`src/rtl/robot_pkg.sv`:
```
// Shared types and constants for the robot move sequencer.
package robot_pkg;

    // Sequencer states
    typedef enum logic [2:0] {
        ST_IDLE     = 3'd0,
        ST_SAMPLE   = 3'd1,
        ST_DECIDE   = 3'd2,
        ST_EXEC     = 3'd3,
        ST_MOVE_FWD = 3'd4,
        ST_MOVE_ROT = 3'd5,
        ST_FAULT    = 3'd6
    } seq_state_e;

    // Fault cause codes
    localparam logic [1:0] FLT_NONE    = 2'b00;
    localparam logic [1:0] FLT_BOXED   = 2'b01;
    localparam logic [1:0] FLT_ILLEGAL = 2'b10;

    // {cmd_front, cmd_rotate} encodings from the decision FSM
    localparam logic [1:0] CMD_FRONT  = 2'b10;
    localparam logic [1:0] CMD_ROTATE = 2'b01;

    // Saturating 16-bit increment for the move counter
    function automatic logic [15:0] sat_inc16(input logic [15:0] v);
        return (v == 16'hFFFF) ? v : v + 16'd1;
    endfunction

endpackage

```
`src/rtl/sensor_debounce.sv`:
```
// Debounces one raw wall sensor: the clean output only follows the raw
// input after it has disagreed for DEB_CYCLES consecutive cycles.
module sensor_debounce #(
    parameter int unsigned DEB_CYCLES = 4
) (
    input  logic clk,
    input  logic rst_n,
    input  logic raw,
    output logic clean
);

    localparam int unsigned CW = $clog2(DEB_CYCLES + 1);

    logic [CW-1:0] cnt_q, cnt_d;
    logic          clean_q, clean_d;

    // Count disagreement cycles; flip the clean value on the last one
    always_comb begin
        cnt_d   = cnt_q;
        clean_d = clean_q;
        if (raw == clean_q) begin
            cnt_d = '0;
        end else if (cnt_q == CW'(DEB_CYCLES - 1)) begin
            clean_d = raw;
            cnt_d   = '0;
        end else begin
            cnt_d = cnt_q + CW'(1);
        end
    end

    // Debounce state registers
    always_ff @(posedge clk or negedge rst_n) begin
        if (!rst_n) begin
            cnt_q   <= '0;
            clean_q <= 1'b0;
        end else begin
            cnt_q   <= cnt_d;
            clean_q <= clean_d;
        end
    end

    assign clean = clean_q;

endmodule

```
`src/rtl/robot_move_sequencer.sv`:
```
// Sequencer around the wall-following decision FSM: debounces sensors,
// strobes the decision FSM once per move, turns its command into a timed
// motor pulse, counts moves and latches boxed-in / illegal-command faults.
module robot_move_sequencer
    import robot_pkg::*;
#(
    parameter int unsigned DEB_CYCLES    = 4,
    parameter int unsigned SETTLE_CYCLES = 4,
    parameter int unsigned FWD_CYCLES    = 8,
    parameter int unsigned ROT_CYCLES    = 12,
    parameter int unsigned MAX_ROTS      = 4
) (
    input  logic        clk,
    input  logic        rst_n,
    input  logic        run,
    input  logic        head_raw,
    input  logic        left_raw,
    input  logic        cmd_front,
    input  logic        cmd_rotate,
    output logic        head,
    output logic        left,
    output logic        step,
    output logic        motor_fwd,
    output logic        motor_rot,
    output logic        busy,
    output logic        fault,
    output logic [1:0]  fault_code,
    output logic [15:0] move_count
);

    // One down-counter times both settle and move phases, sized to the longest
    localparam int unsigned CNT_MAX0 = (SETTLE_CYCLES > FWD_CYCLES) ? SETTLE_CYCLES : FWD_CYCLES;
    localparam int unsigned CNT_MAX  = (CNT_MAX0 > ROT_CYCLES) ? CNT_MAX0 : ROT_CYCLES;
    localparam int unsigned CNT_W    = $clog2(CNT_MAX + 1);
    localparam int unsigned ROT_W    = $clog2(MAX_ROTS + 1);

    localparam logic [CNT_W-1:0] SETTLE_LD = CNT_W'(SETTLE_CYCLES - 1);
    localparam logic [CNT_W-1:0] FWD_LD    = CNT_W'(FWD_CYCLES - 1);
    localparam logic [CNT_W-1:0] ROT_LD    = CNT_W'(ROT_CYCLES - 1);

    seq_state_e       state_q, state_d;
    logic [CNT_W-1:0] cnt_q, cnt_d;
    logic [ROT_W-1:0] rot_q, rot_d, rot_inc;
    logic [15:0]      mc_q, mc_d;
    logic [1:0]       fc_q, fc_d;

    sensor_debounce #(.DEB_CYCLES(DEB_CYCLES)) u_deb_head (
        .clk   (clk),
        .rst_n (rst_n),
        .raw   (head_raw),
        .clean (head)
    );

    sensor_debounce #(.DEB_CYCLES(DEB_CYCLES)) u_deb_left (
        .clk   (clk),
        .rst_n (rst_n),
        .raw   (left_raw),
        .clean (left)
    );

    // State and datapath registers; reset forces IDLE so motors drop at once
    always_ff @(posedge clk or negedge rst_n) begin
        if (!rst_n) begin
            state_q <= ST_IDLE;
            cnt_q   <= '0;
            rot_q   <= '0;
            mc_q    <= '0;
            fc_q    <= FLT_NONE;
        end else begin
            state_q <= state_d;
            cnt_q   <= cnt_d;
            rot_q   <= rot_d;
            mc_q    <= mc_d;
            fc_q    <= fc_d;
        end
    end

    assign rot_inc = rot_q + ROT_W'(1);

    // Next-state and datapath update
    always_comb begin
        state_d = state_q;
        cnt_d   = cnt_q;
        rot_d   = rot_q;
        mc_d    = mc_q;
        fc_d    = fc_q;
        case (state_q)
            ST_IDLE: begin
                if (run) begin
                    state_d = ST_SAMPLE;
                    cnt_d   = SETTLE_LD;
                end
            end
            ST_SAMPLE: begin
                if (!run)               state_d = ST_IDLE;
                else if (cnt_q == '0)   state_d = ST_DECIDE;
                else                    cnt_d   = cnt_q - CNT_W'(1);
            end
            ST_DECIDE: state_d = ST_EXEC;
            ST_EXEC: begin
                case ({cmd_front, cmd_rotate})
                    CMD_FRONT: begin
                        state_d = ST_MOVE_FWD;
                        cnt_d   = FWD_LD;
                        rot_d   = '0;
                    end
                    CMD_ROTATE: begin
                        rot_d = rot_inc;
                        if (rot_inc == ROT_W'(MAX_ROTS)) begin
                            state_d = ST_FAULT;
                            fc_d    = FLT_BOXED;
                        end else begin
                            state_d = ST_MOVE_ROT;
                            cnt_d   = ROT_LD;
                        end
                    end
                    default: begin
                        state_d = ST_FAULT;
                        fc_d    = FLT_ILLEGAL;
                    end
                endcase
            end
            ST_MOVE_FWD, ST_MOVE_ROT: begin
                // run is deliberately ignored here; moves always finish
                if (cnt_q == '0) begin
                    mc_d    = sat_inc16(mc_q);
                    state_d = ST_SAMPLE;
                    cnt_d   = SETTLE_LD;
                end else begin
                    cnt_d = cnt_q - CNT_W'(1);
                end
            end
            ST_FAULT: begin
                // Rotation count is cleared so a new run starts fresh
                if (!run) begin
                    state_d = ST_IDLE;
                    fc_d    = FLT_NONE;
                    rot_d   = '0;
                end
            end
            default: state_d = ST_IDLE;
        endcase
    end

    // Outputs decoded purely from registered state
    always_comb begin
        step      = 1'b0;
        motor_fwd = 1'b0;
        motor_rot = 1'b0;
        busy      = 1'b1;
        fault     = 1'b0;
        case (state_q)
            ST_IDLE:     busy      = 1'b0;
            ST_DECIDE:   step      = 1'b1;
            ST_MOVE_FWD: motor_fwd = 1'b1;
            ST_MOVE_ROT: motor_rot = 1'b1;
            ST_FAULT: begin
                busy  = 1'b0;
                fault = 1'b1;
            end
            default: ;
        endcase
    end

    assign fault_code = fc_q;
    assign move_count = mc_q;

endmodule

```
`config.mk`:
```
export PLATFORM = asap7
export DESIGN_NAME = robot_move_sequencer
export DESIGN_NICKNAME = d
export VERILOG_FILES = /design/src/rtl/robot_pkg.sv /design/src/rtl/sensor_debounce.sv /design/src/rtl/robot_move_sequencer.sv
export SDC_FILE = /design/constraint.sdc
export NUM_CORES = 1
export LEC_CHECK = 0
export BUFFER_PORTS_ARGS = -buffer_cell BUFx2_ASAP7_75t_R
export CAP_MARGIN = 0
export CORE_MARGIN = 2
export CORE_UTILIZATION = 40
export CORNER = TC
export CTS_CLUSTER_DIAMETER = 30
export CTS_CLUSTER_SIZE = 20
export DETAILED_ROUTE_END_ITERATION = 6
export GPL_ROUTABILITY_DRIVEN = 0
export PLACE_DENSITY = 0.74
export SLEW_MARGIN = 5
export SYNTH_ARGS = -nofsm -noshare
export SYNTH_HDL_FRONTEND = slang
export SYNTH_SLANG_ARGS = --single-unit
```
`constraint.sdc`:
```
# times in ps, capacitances in fF
create_clock -name clk -period 257 [get_ports clk]
set_input_delay 77.1 -clock clk [delete_from_list [all_inputs] [get_ports clk]]
set_output_delay 77.1 -clock clk [all_outputs]
set_load 0.5 [all_outputs]
```
`asap7_excerpts/config.mk`:
```
# Some lines of asap7/config.mk
# A value set with ?= is a default, which the design's own settings replace.
export DONT_USE_CELLS          = *x1p*_ASAP7* *xp*_ASAP7*
export DONT_USE_CELLS          += SDF* ICG*
export MIN_ROUTING_LAYER       ?= M2
export MIN_CLK_ROUTING_LAYER   ?= M4
export MAX_ROUTING_LAYER       ?= M7
```
`asap7_excerpts/tech.lef`:
```
# Some lines of asap7/lef/asap7_tech_1x_201209.lef
LAYER M2
  TYPE ROUTING ;
  DIRECTION HORIZONTAL ;
  WIDTH 0.018 ;
  PITCH 0.045 0.036 ;
END M2
LAYER M3
  TYPE ROUTING ;
  DIRECTION VERTICAL ;
  PITCH 0.036 ;
  WIDTH 0.018 ;
END M3
LAYER M4
  TYPE ROUTING ;
  DIRECTION HORIZONTAL ;
  PITCH 0.048 ;
  WIDTH 0.024 ;
END M4
LAYER M5
  TYPE ROUTING ;
  DIRECTION VERTICAL ;
  PITCH 0.048 ;
  WIDTH 0.024 ;
END M5
LAYER M6
  TYPE ROUTING ;
  DIRECTION HORIZONTAL ;
  PITCH 0.064 ;
  WIDTH 0.032 ;
END M6
LAYER M7
  TYPE ROUTING ;
  DIRECTION VERTICAL ;
  PITCH 0.064 ;
  WIDTH 0.032 ;
  TYPE ROUTING ;
  DIRECTION VERTICAL ;
END M7
# Some lines of asap7/lef/asap7sc7p5t_28_R_1x_220121a.lef
SITE asap7sc7p5t
  CLASS CORE ;
  SIZE 0.054 BY 0.270 ;
END asap7sc7p5t
```
`asap7_excerpts/setRC.tcl`:
```
# Some lines of asap7/setRC.tcl
# kohm/um and fF/um, for estimates until the routed wires are extracted.
set_layer_rc -layer M2 -resistance 4.62311E-02 -capacitance 1.84542E-01
set_layer_rc -layer M3 -resistance 3.63251E-02 -capacitance 1.53955E-01
set_layer_rc -layer M4 -resistance 2.03083E-02 -capacitance 1.89434E-01
set_layer_rc -layer M5 -resistance 1.93005E-02 -capacitance 1.71593E-01
set_layer_rc -layer M6 -resistance 1.18619E-02 -capacitance 1.76146E-01
set_layer_rc -layer M7 -resistance 1.25311E-02 -capacitance 1.47030E-01
set_wire_rc -signal -resistance 3.23151E-02 -capacitance 1.73323E-01
set_wire_rc -clock -resistance 5.13971E-02 -capacitance 1.44549E-01
```
`asap7_excerpts/cells.lib`:
```
/* An excerpt, not the whole library; the values are those that the flow read. Cells: for some kinds
   of gate, the type with the most total area after synthesis (run 1). It also covers part of the
   worst setup path after layout (run 1). Some of that path's arcs have their delay table, in full.
   All files have the units and conditions of the first. Everything else is left out. */
/* asap7/lib/NLDM/asap7sc7p5t_INVBUF_RVT_TT_nldm_220122.lib.gz */
library (asap7sc7p5t_INVBUF_RVT_TT_nldm_211120) {
  delay_model : table_lookup;
  capacitive_load_unit (1,ff);
  leakage_power_unit : "1pW";
  time_unit : "1ps";
  voltage_unit : "1V";
  nom_temperature : 25;
  nom_voltage : 0.7;
  operating_conditions (PVT_0P7V_25C) {
    process : 1;
    temperature : 25;
    voltage : 0.7;
  }
  lu_table_template (delay_template_7x7_x1) {
    variable_1 : input_net_transition;
    variable_2 : total_output_net_capacitance;
  }
  cell (BUFx3_ASAP7_75t_R) {
    area : 0.08748;
    pin (Y) {
      direction : output;
      function : "A";
      timing () {
        related_pin : "A";
        timing_sense : positive_unate;
        timing_type : combinational;
        cell_fall (delay_template_7x7_x1) {
          index_1 ("5, 10, 20, 40, 80, 160, 320");
          index_2 ("1.44, 2.88, 5.76, 11.52, 23.04, 46.08, 92.16");
          values ( \
            "16.6395, 18.8667, 22.6254, 29.2754, 41.9648, 67.0208, 116.975", \
            "18.3329, 20.5664, 24.3236, 30.9962, 43.6936, 68.7655, 118.733", \
            "22.0225, 24.2364, 27.9728, 34.4761, 47.1618, 72.2073, 122.171", \
            "28.2286, 30.5576, 34.4179, 41.1153, 53.6814, 78.6843, 128.637", \
            "36.802, 39.3076, 43.3931, 50.3196, 63.009, 88.0221, 137.98", \
            "48.5232, 51.374, 55.7983, 62.9923, 75.8811, 100.929, 150.946", \
            "64.3952, 67.6884, 72.6856, 80.5673, 93.6845, 118.575, 168.232" \
          );
        }
      }
    }
    pin (A) {
      direction : input;
      capacitance : 0.62959;
      rise_capacitance : 0.62959;
      fall_capacitance : 0.629566;
    }
  }
  cell (INVx1_ASAP7_75t_R) {
    area : 0.04374;
    leakage_power () {
      value : 51.1588;
    }
    pin (Y) {
      direction : output;
      function : "!A";
    }
    pin (A) {
      direction : input;
      capacitance : 0.619928;
      rise_capacitance : 0.619928;
      fall_capacitance : 0.619647;
    }
  }
  cell (INVx5_ASAP7_75t_R) {
    area : 0.10206;
    pin (Y) {
      direction : output;
      function : "!A";
      timing () {
        related_pin : "A";
        timing_sense : negative_unate;
        timing_type : combinational;
        cell_fall (delay_template_7x7_x1) {
          index_1 ("5, 10, 20, 40, 80, 160, 320");
          index_2 ("2.88, 5.76, 11.52, 23.04, 46.08, 92.16, 184.32");
          values ( \
            "5.39867, 7.35245, 11.1407, 18.7391, 33.7975, 63.9166, 124.243", \
            "6.9175, 9.04748, 12.8291, 20.3205, 35.5168, 65.5972, 125.824", \
            "8.99907, 11.9048, 16.3926, 24.0205, 38.9911, 69.0751, 129.361", \
            "11.7272, 15.7942, 21.9666, 31.1393, 46.2684, 76.5042, 136.898", \
            "15.1485, 20.7386, 29.2722, 41.9583, 60.3366, 90.7784, 150.925", \
            "19.4751, 27.2404, 38.8749, 56.4584, 81.9166, 119.241, 180.032", \
            "24.3913, 35.0684, 51.1688, 75.0893, 110.139, 161.462, 236.435" \
          );
        }
      }
    }
    pin (A) {
      direction : input;
      capacitance : 2.90749;
      rise_capacitance : 2.90695;
      fall_capacitance : 2.90749;
    }
  }
}
/* asap7/lib/NLDM/asap7sc7p5t_SEQ_RVT_TT_nldm_220123.lib */
library (asap7sc7p5t_SEQ_RVT_TT_nldm_220123) {
  cell (DFFASRHQNx1_ASAP7_75t_R) {
    area : 0.37908;
    leakage_power () {
      value : 288.555;
    }
    pin (QN) {
      direction : output;
      function : "IQN";
    }
    pin (CLK) {
      direction : input;
      capacitance : 0.462899;
      rise_capacitance : 0.462899;
      fall_capacitance : 0.461096;
    }
    pin (D) {
      direction : input;
      capacitance : 0.561679;
      rise_capacitance : 0.561679;
      fall_capacitance : 0.558755;
    }
    pin (RESETN) {
      direction : input;
      capacitance : 0.73979;
      rise_capacitance : 0.73979;
      fall_capacitance : 0.737324;
    }
    pin (SETN) {
      direction : input;
      capacitance : 1.07945;
      rise_capacitance : 1.07724;
      fall_capacitance : 1.07945;
    }
    ff (IQN,IQNN) {
      clear : "!SETN";
      clocked_on : "CLK";
      next_state : "!D";
      preset : "!RESETN";
    }
  }
}
/* asap7/lib/NLDM/asap7sc7p5t_SIMPLE_RVT_TT_nldm_211120.lib.gz */
library (asap7sc7p5t_SIMPLE_RVT_TT_nldm_211120) {
  lu_table_template (delay_template_7x7_x1) {
    variable_1 : input_net_transition;
    variable_2 : total_output_net_capacitance;
  }
  cell (AND2x4_ASAP7_75t_R) {
    area : 0.1458;
    pin (Y) {
      direction : output;
      function : "(A * B)";
      timing () {
        related_pin : "B";
        timing_sense : positive_unate;
        timing_type : combinational;
        cell_fall (delay_template_7x7_x1) {
          index_1 ("5, 10, 20, 40, 80, 160, 320");
          index_2 ("2.88, 5.76, 11.52, 23.04, 46.08, 92.16, 184.32");
          values ( \
            "18.3162, 21.3482, 26.6195, 36.3017, 55.1706, 92.8013, 167.824", \
            "19.9531, 23.0185, 28.2811, 37.9827, 56.8738, 94.4759, 169.524", \
            "23.5853, 26.6441, 31.7598, 41.4438, 60.4536, 98.0235, 173.079", \
            "29.9107, 33.0329, 38.357, 48.0821, 66.9339, 104.49, 179.53", \
            "38.7101, 42.114, 47.6299, 57.5061, 76.3985, 113.999, 188.973", \
            "51.1006, 54.7865, 60.7765, 70.838, 89.8479, 127.557, 202.445", \
            "68.4431, 72.7594, 79.2852, 89.8106, 108.917, 146.392, 221.453" \
          );
        }
      }
    }
    pin (A) {
      direction : input;
      capacitance : 1.02282;
      rise_capacitance : 1.02282;
      fall_capacitance : 1.00014;
    }
    pin (B) {
      direction : input;
      capacitance : 0.986417;
      rise_capacitance : 0.98545;
      fall_capacitance : 0.986417;
    }
  }
  cell (XNOR2x2_ASAP7_75t_R) {
    area : 0.16038;
    leakage_power () {
      value : 236.537;
    }
    pin (Y) {
      direction : output;
      function : "(A * B) + (!A * !B)";
    }
    pin (A) {
      direction : input;
      capacitance : 0.972655;
      rise_capacitance : 0.968393;
      fall_capacitance : 0.972655;
    }
    pin (B) {
      direction : input;
      capacitance : 0.940348;
      rise_capacitance : 0.940348;
      fall_capacitance : 0.83577;
    }
  }
}
```
Yosys cells after proc, flatten, opt, wreduce, memory -nomap -nowiden
Cells that the tools add are included.

cells by class
  add/subtract/negate cells = 5
  equal/unequal tests = 24
  muxes and demuxes = 30
  bitwise gates (word level) = 3
  reduce and logical (&&, ||, !) cells = 13

operator list
  cell                     count
  $mux W3                  9
  $mux W4                  5
  $pmux W3 S6              1
  $add A16 B1 Y16 const B  1
  $eq A16 B16 Y1 const B   1
  $pmux W4 S4              1
  $eq A3 B2 Y1 const B     4
  $eq A3 B3 Y1 const B     4
  $ne A2 B2 Y1 const B     6
  $pmux W2 S2              3
  $pmux W3 S2              2
  $add A3 B1 Y3 const B    3
  $ne A3 B3 Y1 const B     3
  $pmux W4 S2              1
  $reduce_and A4 Y1        2
  $mux W2                  3
  $reduce_and A3 Y1        2
  $reduce_and A6 Y1        1
  $mux W1                  5
  $logic_not A4 Y1         1
  $reduce_and A2 Y1        2
  $reduce_bool A4 Y1       1
  $reduce_or A2 Y1         2
  $sub A4 B1 Y4 const B    1
  other kinds (8)          11

storage, ports and cells
  flip-flop bits (word level) = 36
  input port bits = 7
  output and inout port bits = 25

Longest topological paths before layout
Gate-level depths: netlist (run 1).

  depth after elaboration = 5
  mapped depth = 7
  mapped depth without buffers = 5

Cells and area by module
Synthesis (run 1) repeated with hierarchy kept, for this count alone.

unflattened totals
  cell total of the unflattened synthesis = 207
  area, all modules = 29.831 um2

by module, submodules not included
  module                times used  cells each  area an instance (um2)
  robot_move_sequencer  1           175         24.436
  sensor_debounce       2           16          2.697

Worst setup path after synthesis (run 1)
OpenSTA, ideal clock, no wires.

  path kind = register to register
  start point = register mc_q[1], in the netlist move_count[1]
  end point = register mc_q[13], in the netlist move_count[13]
  setup time = 24.2 ps
  arrival = 253.2 ps
  data required time = 232.8 ps
  slack = -20.5 ps
  cell stages (with the launch flop) = 6
  clock period less this slack = 277.5 ps
  cells stage by stage = DFFASRHQNx1 > OR5x1 > OR2x2 > OR4x1 > OR3x1 > XNOR2x1

on the way
  word-level cells in the longest chain between the ends = 3
  elaborated cells on any way between the ends = 4

RTL lines
  element                                                  RTL line                    RTL
  from (decl)                                              robot_move_sequencer.sv:44  logic [15:0] mc_q, mc_d;
  from (signal assigned)                                   robot_move_sequencer.sv:73  mc_q <= mc_d;
  branches (longest 3 deep; another with $add A16 B1 Y16)  n/a

Parallel ways; which one is timed is not known.
A chain may end at the register's enable or synchronous reset.

Worst setup path after layout (run 1)
  start point = register state_q[2]
  end point = output busy

on the way
  word-level cells in the longest chain between the ends = 3
  elaborated cells on any way between the ends = 4

RTL lines
  element                                           RTL line                     RTL
  from (decl)                                       robot_move_sequencer.sv:41   seq_state_e state_q, state_d;
  from (signal assigned)                            robot_move_sequencer.sv:70   state_q <= state_d;
  $eq A3 B3 Y1 or $logic_not A3 Y1 (tied branches)  robot_move_sequencer.sv:152  case (state_q)
  $reduce_or A2 Y1 (no line) (*)                    n/a
  $mux W1 (*)                                       robot_move_sequencer.sv:152
  to (decl)                                         robot_move_sequencer.sv:25   output logic busy,

Every way passes the cells marked *; elsewhere a longest branch is shown, timed or not.

Use of the excerpt's cells after synthesis (run 1)
instances and area
  cell                           count  area (um2)
  DFFASRHQNx1                    36     13.647
  XNOR2x2                        10     1.604
  INVx1                          32     1.400
  types not in the excerpt (29)  129    13.035
  total                          207    29.685

Worst setup path after layout (run 1), arc by arc
Extracted parasitics: loads include the wires, and delays are computed at the effective capacitance, not at the whole load.

start of the path
  path kind = register to output
  launch clock arrival = 53.6 ps

arc by arc
  cell         arc        edge in and out  wire delay to the input (ps)  slew at the input (ps)  load (fF)  cell delay (ps)  output arrival (ps)
  DFFASRHQNx1  CLK -> QN  rise -> rise     0.0                           35.8                    1.38       65.5             119.1
  BUFx3        A -> Y     rise -> rise     0.1                           25.6                    3.01       24.3             143.5
  INVx5        A -> Y     rise -> fall     0.3                           13.6                    4.11       8.5              152.3
  AND2x4       B -> Y     fall -> fall     0.2                           9.6                     0.62       17.4             170.0
  OR3x1        B -> Y     fall -> fall     0.0                           6.1                     0.65       27.3             197.4
  BUFx3        A -> Y     fall -> fall     0.0                           11.3                    0.66       17.6             215.0

at the end point
  arrival = 215.0 ps
  data required time = 179.9 ps
  slack = -35.1 ps

==> key figures, run 1 <==
Synthesis
  – Netlist cell types: 32
  – Synthesized flop and latch total: 36
  – Mapped cell area: 29.7 µm²
  – Asr flop ratio synth: between 90% and 100%
  – Top post-synthesis cells by area: DFFASRHQNx1 (46%), XNOR2x2 (5.4%), INVx1 (4.7%)
  – Seq/Total Area, Yosys: between 40 and 50%
  – Synthesized instance count: slightly above 200
  – Ys Warns: 1
  – Post-synthesis area per instance: 0.143 µm²
  – Yosys top cell by area: DFFASRHQNx1
  – Synth top area share: 46.0%
  – Top FF cell, synth: DFFASRHQNx1

Pwr
  – Switching Fraction: 36.1%
  – Total power: between 0.0007 and 0.0008 W
  – Power density over the cells: 17000 mW/mm²
  – Leak: 41.7 nW
  – Peak VDD IR: between 0.005 and 0.006 V
  – Net switching power: approximately 0.00027 W
  – Sequential power share: approximately 28%
  – Int Pwr: 0.000477 W
  – Clock power share: ~16%
  – Comb pwr share: 55.4%

Cells and area
  – Post-layout nets: 356
  – Most frequent cells in the layout: BUFx3 (78), DFFASRHQNx1 (36), TIEHIx1 (36)
  – Commonest non-fill, non-tap cell in the layout: BUFx3
  – FILL cells: between 300 and 400
  – Non-Filler Instances: 412
  – Share of cells above drive strength 1: 48.9%
  – P&R area growth vs syn: 47.6%
  – Final antenna diode count: 0

Setup path
  – Register-to-register setup slack: -31 ps
  – Crit path top cell by count: BUFx3
  – CP Depth: 5
  – Crit path capture type: output port
  – CP startpoint kind: flip-flop
  – Setup Crit Path Kind: flip-flop to output port
  – FF-to-FF path depth: 9
  – RR Endpoint: rot_q[2]
  – Critical path endpoint: busy
  – Slowest cell on crit path: DFFASRHQNx1
  – WP data required: approximately 180 ps
  – Delay-heaviest family, CP: flip-flops
  – Crit Path Max Fanout: 4
  – Worst Setup SP: state_q[2]
  – WP buf/inv: 3
  – Sequence of cells on the critical path: BUFx3 > INVx5 > AND2x4 > OR3x1 > BUFx3
  – Crit path largest cell delay: approximately 65 ps
  – Worst R2R Start: state_q[2]
  – WP data arrival: between 200 and 250 ps

STA
  – Final hold violations: 0
  – Max-slew headroom: between 40% and 50%
  – # setup viols final: 31
  – Worst-margin pin slew: between 150 and 200 ps
  – Final Worst Setup Slack: -35.1 ps
  – Skew final: 6.13 ps
  – Fin. max-slew vios: 0
  – RSZ-0062 raised after global routing: yes
  – Fin Hold WS: 45.3 ps
  – Final worst-path cycle share: 114%
  – Fmax: 3.42 GHz
  – Tmin final: between 200 and 300 ps

Clocking
  – Post-cts hold buffer count: 0
  – Latest clock arrival within the worst-skew pair: 54 ps
  – CTS tree: done
  – Num Clock Sinks: 36
  – CTS root buffer: BUFx2
  – Clk pin slew, worst setup/hold paths: between 30 and 40 ps
  – H-Tree Depth: 2
  – Clk buf depth: 2
  – CTS buffer count: 5

Route
  – DR vias: around 2.4k
  – Antenna viol nets, final: 0
  – DR iter-0 viols: 74
  – Average wire per standard cell: 1.64 µm
  – M3 Wirelength: about 350 µm
  – Drt drc: 0
  – Wl on M2: about 250 µm
  – Vias per inst: around 5.9
  – Total wire length: 674 µm
  – Detail Route M4 WL: 52 µm
  – DRT Pass-1 Iters: 3

Placed design
  – DPL Wire Length: between 400 and 500 µm
  – Placed cells: roughly 370
  – Pre-CTS setup slack: -9.66 ps
  – IO Port Bufs: 31

Floorplan
  – Num rows: 31
  – Die Height: between 10 and 15 µm
  – Initial cell density of the core: between 40% and 50%
  – IO Count: 32
  – Total die area: around 160 µm²
  – CORE AREA: ~71 µm²
  – Die W: between 10 and 15 µm

Hold path
  – Tightest Hold Check Type: primary input to async pin

Global route
  – Global route total overflow: 0
  – First-pass GRT wire length: 1.05 mm
  – GRT Util Overall: 4.93%
  – Largest net degree at the start of global routing: 37
  – Number of global-route vias before repair: between 2k and 2.5k

Run status
  – Failing checks: setup timing
  – Status: complete, but fails checks

Flow run
  – Max Cap Viol: 0
## registers in the layout, indices dropped and copies added (netlist names)
| name | flops |
|---|---|
| move_count | 16 |
| cnt_q | 4 |
| rot_q | 3 |
| state_q | 3 |
| u_deb_head.cnt_q | 3 |
| u_deb_left.cnt_q | 3 |
| fault_code | 2 |
| u_deb_head.clean | 1 |
| u_deb_left.clean | 1 |
## power groups by stage
stage,Sequential [W],Clock (W),Combinational [W]
5_1_grt,0.000214,0.000129,0.000432
3_5_place_dp,0.000216,0,0.000341
4_1_cts,0.000211,0.000123,0.000383
2_1_floorplan,0.000224,0,0.000235
6_report,0.000211,0.000122,0.000414
3_3_place_gp,0.000215,0,0.000337
## cells in the mapped netlist, types with 3 or more instances
master and n:
AND2x2 11, OR4x1 7, DFFASRHQNx1 36, INVx1 32, AOI21x1 4, NAND2x1 10
OR5x1 6, OAI21x1 5, OA21x2 9, NOR2x1 10, AND3x1 11, XNOR2x2 10
AO21x1 15, AND4x1 4, OR3x1 8, OR2x2 3, BUFx2 4, XNOR2x1 3
## metrics by stage
stage	util, %	setup TNS, ps	cell area, µm²
2_1_floorplan	-	-83.9	31.7
6_report	61.4	-474	43.8
3_5_place_dp	54.5	-43.8	38.9
5_1_grt	61.4	-671	43.8
3_3_place_gp	54.5	-16.3	38.9
4_1_cts	58.4	-301	41.7
## cells by family after synthesis
logic type      Yosys count  synth area share, %
simple gates             74                 23.8
compound gates           43                 15.6
buf+inv                  38                 6.29
flops                    36                 46.0
xor+xnor                 15                 8.25
other cells               1                0.147
## routing by layer
| layer | up-vias | GRT usage [%] | share of wire [%] |
|---|---|---|---|
| M3 | 107 | 10.5 | 53 |
| M1 | 946 | - | - |
| M4 | 20 | 1.84 | 7.7 |
| M2 | 1359 | 10.1 | 37 |
| M7 | - | 0 | 0 |
| M5 | 0 | 1.41 | 2.4 |
| M6 | 0 | 0 | 0 |
## repair_timing
item	in CTS	in global routing
setup endpoints to repair	21	37
resized for setup	19	23
pin swaps	10	16
setup buffers	16	18
gates cloned	0	0
## how the worst min path moves through the flow
stage                                to  slack [ps]  depth (start not counted)
after floorplan           fault_code[1]          55                          1
after global placement    fault_code[1]          57                          1
after detailed placement  fault_code[1]          58                          1
after CTS                 fault_code[1]          49                          1
after global routing         state_q[1]          47                          2
final                     fault_code[1]          45                          1
## worst register-to-register path: cells and delay by family (launching register included)
family	cells	stage delay [ps]
AO/OA/AOI/OAI	2	53
AND/OR/NAND/NOR	2	57
buffers and inverters	5	100
flip-flops	1	65
## final cells by class
class / count / area, µm² / share of cell area [%]
multi-input combinational: 132 / 14.7 / 33.5
sequential: 36 / 13.6 / 31.1
timing repair buffer: 105 / 9.43 / 21.5
tap: 62 / 1.81 / 4.13
inverter: 33 / 1.72 / 3.93
tie: 36 / 1.57 / 3.59
clock buffer: 8 / 0.948 / 2.16
Power figures use the tool's default switching activity.
==> run 2, diff against run 1 <==
==> constraint.sdc (replaced) <==
# times in ps, capacitances in fF
create_clock -name clk -period 257 [get_ports clk]
set_input_delay 77.1 -clock clk [delete_from_list [all_inputs] [get_ports clk]]
set_output_delay 77.1 -clock clk [all_outputs]
set_load 1 [all_outputs]
==> run 2 against run 1 <==
The run still ends with setup timing unresolved. Critical path depth down 1. Clock power down 20%. Combinational power down 1%. Worst hold slack better by 3.0 ps. Sequential share of layout area up 0.29 points. Die area unchanged. Sequential power about the same. Non-clock buffer count down 3. Largest power group unchanged.
==> key figures, run 2 (synthesis results as in run 1) <==
Cells and area
  – Final antenna diode count: 0
  – Most frequent cells in the layout: BUFx3 (75), DFFASRHQNx1 (36), TIEHIx1 (36)
  – Commonest non-fill, non-tap cell in the layout: BUFx3
  – Post-Route Utilization: between 60% and 70%
  – Share of cells above drive strength 1: between 40% and 50%
  – Max reg flops: 16
  – P&R area growth vs syn: 46.3%
  – Post-layout nets: between 300 and 400
  – Final instance area: ~43 µm²
  – Area taken by multi-input logic gates: 14.6 µm²
  – FILL cells: approximately 380
  – Reg area: ~14 µm²

Setup path
  – Crit path largest cell delay: a little under 80 ps
  – Critical path endpoint: busy
  – Slowest cell on crit path: DFFASRHQNx1
  – Worst R2R Start: state_q[1]
  – Crit path capture type: output port
  – Register-to-register setup slack: -18 ps
  – Crit Path Max Fanout: 4
  – WP data required: 180 ps
  – RR Endpoint: rot_q[2]
  – CP Depth: 4
  – WP buf/inv: 2
  – FF-to-FF path depth: 7
  – WP data arrival: roughly 230 ps
  – Delay-heaviest family, CP: flip-flops
  – Worst Setup SP: state_q[2]
  – CP startpoint kind: flip-flop
  – Setup Crit Path Kind: flip-flop to output port
  – Sequence of cells on the critical path: BUFx6f > AND2x4 > OR3x1 > BUFx3

Placed design
  – IO Port Bufs: 31
  – DPL Wire Length: roughly 460 µm
  – Pre-CTS setup slack: -7.85 ps
  – Placed Area: around 40 µm²

STA
  – Setup_tns: -330 ps
  – # setup viols final: 21
  – Final hold violations: 0
  – Fin. max-slew vios: 0
  – Skew final: about 4.7 ps
  – Final worst-path cycle share: 118%
  – Tmin final: 302 ps
  – Fmax: 3.31 GHz
  – RSZ-0062 raised after global routing: yes
  – Worst-margin pin slew: about 160 ps
  – Fin Hold WS: ~48 ps
  – Max-slew headroom: between 50% and 60%
  – Final Worst Setup Slack: -45.4 ps

Pwr
  – Peak VDD IR: between 0.004 and 0.005 V
  – Int Pwr: 0.000450 W
  – Power density over the cells: between 15000 and 20000 mW/mm²
  – Clock power share: ~14%
  – Leak: just over 40 nW
  – Switching Fraction: a little under two fifths
  – Comb pwr share: a little under three fifths
  – Sequential power share: 29.4%
  – Net switching power: roughly 0.00027 W

Floorplan
  – IO Count: 32
  – Die Height: 12.6 µm
  – CORE AREA: roughly 71 µm²
  – Die W: between 10 and 15 µm
  – Total die area: ~160 µm²
  – Num rows: 31
  – Initial cell density of the core: between 40% and 50%

Run status
  – Status: complete, but fails checks
  – Failing checks: setup timing

Clocking
  – Num Clock Sinks: 36
  – Clk buf depth: 2
  – CTS tree: done
  – H-Tree Depth: 2
  – Post-cts hold buffer count: 0
  – CTS root buffer: BUFx2
  – CTS buffer count: 5
  – Latest clock arrival within the worst-skew pair: 53 ps
  – Clk pin slew, worst setup/hold paths: about 35 ps

Route
  – Total wire length: about 640 µm
  – DRT Pass-1 Iters: 3
  – Drt drc: 0
  – Vias per inst: approximately 5.9
  – DR iter-0 viols: between 40 and 50
  – DR vias: 2418
  – Average wire per standard cell: approximately 1.6 µm
  – Antenna viol nets, final: 0

Flow run
  – Max Cap Viol: 0

Hold path
  – Tightest Hold Check Type: primary input to flip-flop

Global route
  – GRT Util Overall: under 10%
  – Largest net degree at the start of global routing: 37
  – Number of global-route vias before repair: between 2k and 2.5k
  – Global route total overflow: 0
  – First-pass GRT wire length: around 1.0 mm
[run 2: stage by stage]
step	std cells	total power, W
3_3_place_gp	371	0.000558
4_1_cts	396	0.000706
5_1_grt	409	0.000748
6_report	409	0.000719
2_1_floorplan	242	0.000463
3_5_place_dp	371	0.000562
[run 2: what timing repair did]
| item | 4_1_cts | 5_1_grt |
|---|---|---|
| setup buffers | 17 | 13 |
| resized for setup | 20 | 20 |
| pin swaps | 4 | 4 |
| setup endpoints to repair | 21 | 35 |
[run 2: worst min path at each step]
| stage | startpoint | end | slack (ps) | cells after the start |
|---|---|---|---|---|
| after floorplan | fault_code[1] | fault_code[1] | 55 | 1 |
| after global placement | fault_code[1] | fault_code[1] | 57 | 1 |
| after detailed placement | fault_code[1] | fault_code[1] | 58 | 1 |
| after CTS | run | state_q[1] | 46 | 2 |
| after global routing | run | state_q[1] | 44 | 2 |
| final | run | state_q[1] | 48 | 2 |
[run 2: layout make-up]
cell class / instances / area share (%)
multi-input combinational: 132 / 33.6
tap: 62 / 4.16
inverter: 33 / 3.90
sequential: 36 / 31.4
tie: 36 / 3.63
timing repair buffer: 102 / 21.7
clock inverter: 1 / 0.168
clock buffer: 7 / 1.48
[run 2: worst register-to-register path: stages, from the launching register on]
cell and delay, ps:
DFFASRHQNx1 66, BUFx6f 24, BUFx3 28, OR3x1 42
BUFx3 27, NAND2x1 17, OA21x2 28, AO32x1 25
[run 2: power groups by stage]
stage / Combinational [W] / Clock, W / Sequential, W
after floorplan: 0.000239 / 0 / 0.000224
after global placement: 0.000343 / 0 / 0.000215
after detailed placement: 0.000346 / 0 / 0.000216
after CTS: 0.000396 / 0.0000992 / 0.000211
after global routing: 0.000430 / 0.000105 / 0.000214
final: 0.000410 / 0.0000976 / 0.000211
[run 2: layer usage]
layer	GRT usage (%)	part of all wire, %	wire length [µm]
M2	10.5	38	242
M3	9.97	51	325
M4	2.04	9.2	59
M5	1.21	2.2	14
M6	0	0	0
M7	0	0	0
==> run 3, diff against run 2 <==
--- a/config.mk
+++ b/config.mk
@@ -14,7 +14,7 @@
 export CTS_CLUSTER_SIZE = 20
 export DETAILED_ROUTE_END_ITERATION = 6
 export GPL_ROUTABILITY_DRIVEN = 0
-export PLACE_DENSITY = 0.74
+export PLACE_DENSITY = 0.72
 export SLEW_MARGIN = 5
 export SYNTH_ARGS = -nofsm -noshare
 export SYNTH_HDL_FRONTEND = slang
==> constraint.sdc (replaced) <==
# times in ps, capacitances in fF
create_clock -name clk -period 320 [get_ports clk]
set_input_delay 96 -clock clk [delete_from_list [all_inputs] [get_ports clk]]
set_output_delay 96 -clock clk [all_outputs]
set_load 1 [all_outputs]
==> run 3 against run 2 <==
The run still ends with setup timing unresolved. Clock power is 24% lower. Sequential power is 19% lower. Power is 29% lower. Final cell count is 14% lower. Critical endpoint unchanged.
==> key figures, run 3 (synthesis results as in run 1) <==
Cells and area
  – Reg area: between 10 and 15 µm²
  – P&R area growth vs syn: 24.5%
  – Final antenna diode count: 0
  – Most frequent cells in the layout: DFFASRHQNx1 (36), TIEHIx1 (36), BUFx2 (35)
  – Share of cells above drive strength 1: between 30% and 40%
  – Area taken by multi-input logic gates: between 10 and 15 µm²
  – FILL cells: between 300 and 400
  – Max reg flops: 16
  – Post-Route Utilization: approximately half
  – Final instance area: between 30 and 40 µm²
  – Post-layout nets: a little under 300

Global route
  – Global route total overflow: 0
  – GRT Util Overall: between 4 and 5%
  – First-pass GRT wire length: roughly 940 µm
  – Largest net degree at the start of global routing: 37
  – Number of global-route vias before repair: 1966

Pwr
  – Comb pwr share: between 50% and 60%
  – Net switching power: between 0.00015 and 0.0002 W
  – Power density over the cells: ~14000 mW/mm²
  – Clock power share: approximately 14%
  – Leak: between 20 and 30 nW
  – Int Pwr: ~0.00031 W
  – Sequential power share: between 30% and 40%
  – Switching Fraction: between 30% and 40%
  – Peak VDD IR: 0.00307 V

Setup path
  – Worst R2R Start: move_count[9]
  – Crit path largest cell delay: 75 ps
  – Register-to-register setup slack: roughly 36 ps
  – Setup Crit Path Kind: flip-flop to output port
  – CP startpoint kind: flip-flop
  – Crit path capture type: output port
  – Crit path top cell by count: BUFx3
  – RR Endpoint: move_count[13]
  – WP data arrival: between 200 and 250 ps
  – Slowest cell on crit path: DFFASRHQNx1
  – WP data required: ~220 ps
  – Sequence of cells on the critical path: BUFx3 > AND2x4 > OR3x1 > BUFx3
  – Crit Path Max Fanout: 6
  – FF-to-FF path depth: 5

Route
  – DR vias: approximately 2.1k
  – M3 Wirelength: roughly 280 µm
  – Average wire per standard cell: 1.57 µm
  – Drt drc: 0
  – Total wire length: about 550 µm
  – Wl on M2: approximately 210 µm
  – Detail Route M4 WL: approximately 50 µm
  – DR iter-0 viols: approximately 110
  – Vias per inst: about 6.0
  – Antenna viol nets, final: 0
  – DRT Pass-1 Iters: 3

Run status
  – Status: complete, but fails checks
  – Failing checks: setup timing

Clocking
  – Latest clock arrival within the worst-skew pair: a little over 50 ps
  – Clk pin slew, worst setup/hold paths: about 32 ps
  – Clk buf depth: 2
  – CTS tree: done
  – CTS buffer count: 5
  – CTS root buffer: BUFx2
  – H-Tree Depth: 2
  – Num Clock Sinks: 36
  – Post-cts hold buffer count: 0

Floorplan
  – Die Height: between 10 and 15 µm
  – Num rows: 31
  – Die W: 12.6 µm
  – IO Count: 32
  – Initial cell density of the core: between 40% and 50%
  – CORE AREA: between 70 and 80 µm²
  – Total die area: between 150 and 200 µm²

STA
  – RSZ-0062 raised after global routing: yes
  – Fmax: 3.08 GHz
  – Final worst-path cycle share: 101%
  – Final hold violations: 0
  – Tmin final: 325 ps
  – Fin Hold WS: between 50 and 60 ps
  – Max-slew headroom: roughly 50%
  – Final Worst Setup Slack: -4.76 ps
  – Worst-margin pin slew: between 150 and 200 ps
  – # setup viols final: 1
  – Fin. max-slew vios: 0
  – Skew final: around 5.7 ps

Hold path
  – Hold path endpoint: fault_code[1]
  – Hold_sp: fault_code[1]
  – WHS Path Cells: 1
  – Tightest Hold Check Type: flip-flop to flip-flop

Flow run
  – Max Cap Viol: 0

Placed design
  – IO Port Bufs: 31
  – DPL Wire Length: approximately 440 µm
  – Placed Area: 35.7 µm²
==> run 3: cell count changes in the layout (fill, tap and decap cells not counted), sizes merged <==
cell	change
BUF	-56
INV	-1
==> run 3: metal layers <==
layer	GRT usage, %	part of all wire [%]
M7	0	0
M6	0	0
M5	0.628	1.4
M4	1.91	9.2
M3	8.53	51
M2	9.84	39
==> run 3: metrics by stage <==
stage	cells	setup TNS, ps	total power, W	worst slack (ps)
2_1_floorplan	242	0	0.000364	41.8
3_3_place_gp	339	0	0.000418	20.4
3_5_place_dp	339	0	0.000421	16.8
4_1_cts	350	-4.02	0.000506	-3.20
5_1_grt	352	-31.5	0.000530	-13.0
6_report	352	-4.76	0.000507	-4.76
==> run 3: power by group through the flow <==
stage	clock, W	sequential (W)	combinational [W]
6_report	0.0000738	0.000170	0.000263
3_3_place_gp	0	0.000175	0.000243
2_1_floorplan	0	0.000178	0.000186
4_1_cts	0.0000752	0.000170	0.000261
5_1_grt	0.0000800	0.000173	0.000277
3_5_place_dp	0	0.000176	0.000245
==> run 3: area by class of cell <==
| type | instances | area share, % |
|---|---|---|
| repair buffers | 46 | 9.75 |
| well taps | 62 | 4.89 |
| clock buffers | 7 | 1.74 |
| flip-flops and latches | 36 | 36.9 |
| multi-input cells | 132 | 38.4 |
| inverters | 33 | 4.03 |
| tie cells | 36 | 4.26 |
==> run 3: worst max path at each step <==
stage,slack [ps],endpoint,from,cells past startpoint
2_1_floorplan,42,move_count[13],move_count[1],5
3_3_place_gp,20,cnt_q[0],cmd_front,6
3_5_place_dp,17,cnt_q[0],cmd_front,6
4_1_cts,-3,busy,state_q[2],4
5_1_grt,-13,busy,state_q[2],4
6_report,-5,busy,state_q[2],4
==> run 3: timing repair <==
action	4_1_cts	5_1_grt
resized for setup	2	3
setup endpoints to repair	3	3
setup buffers	4	2
pin swaps	0	3
==> run 3: worst max-delay path, delay by kind of cell (launching register included) <==
| family | cells | cell delay [ps] |
|---|---|---|
| and+or+nand+nor | 2 | 50 |
| DFF | 1 | 75 |
| buffers and inverters | 2 | 52 |
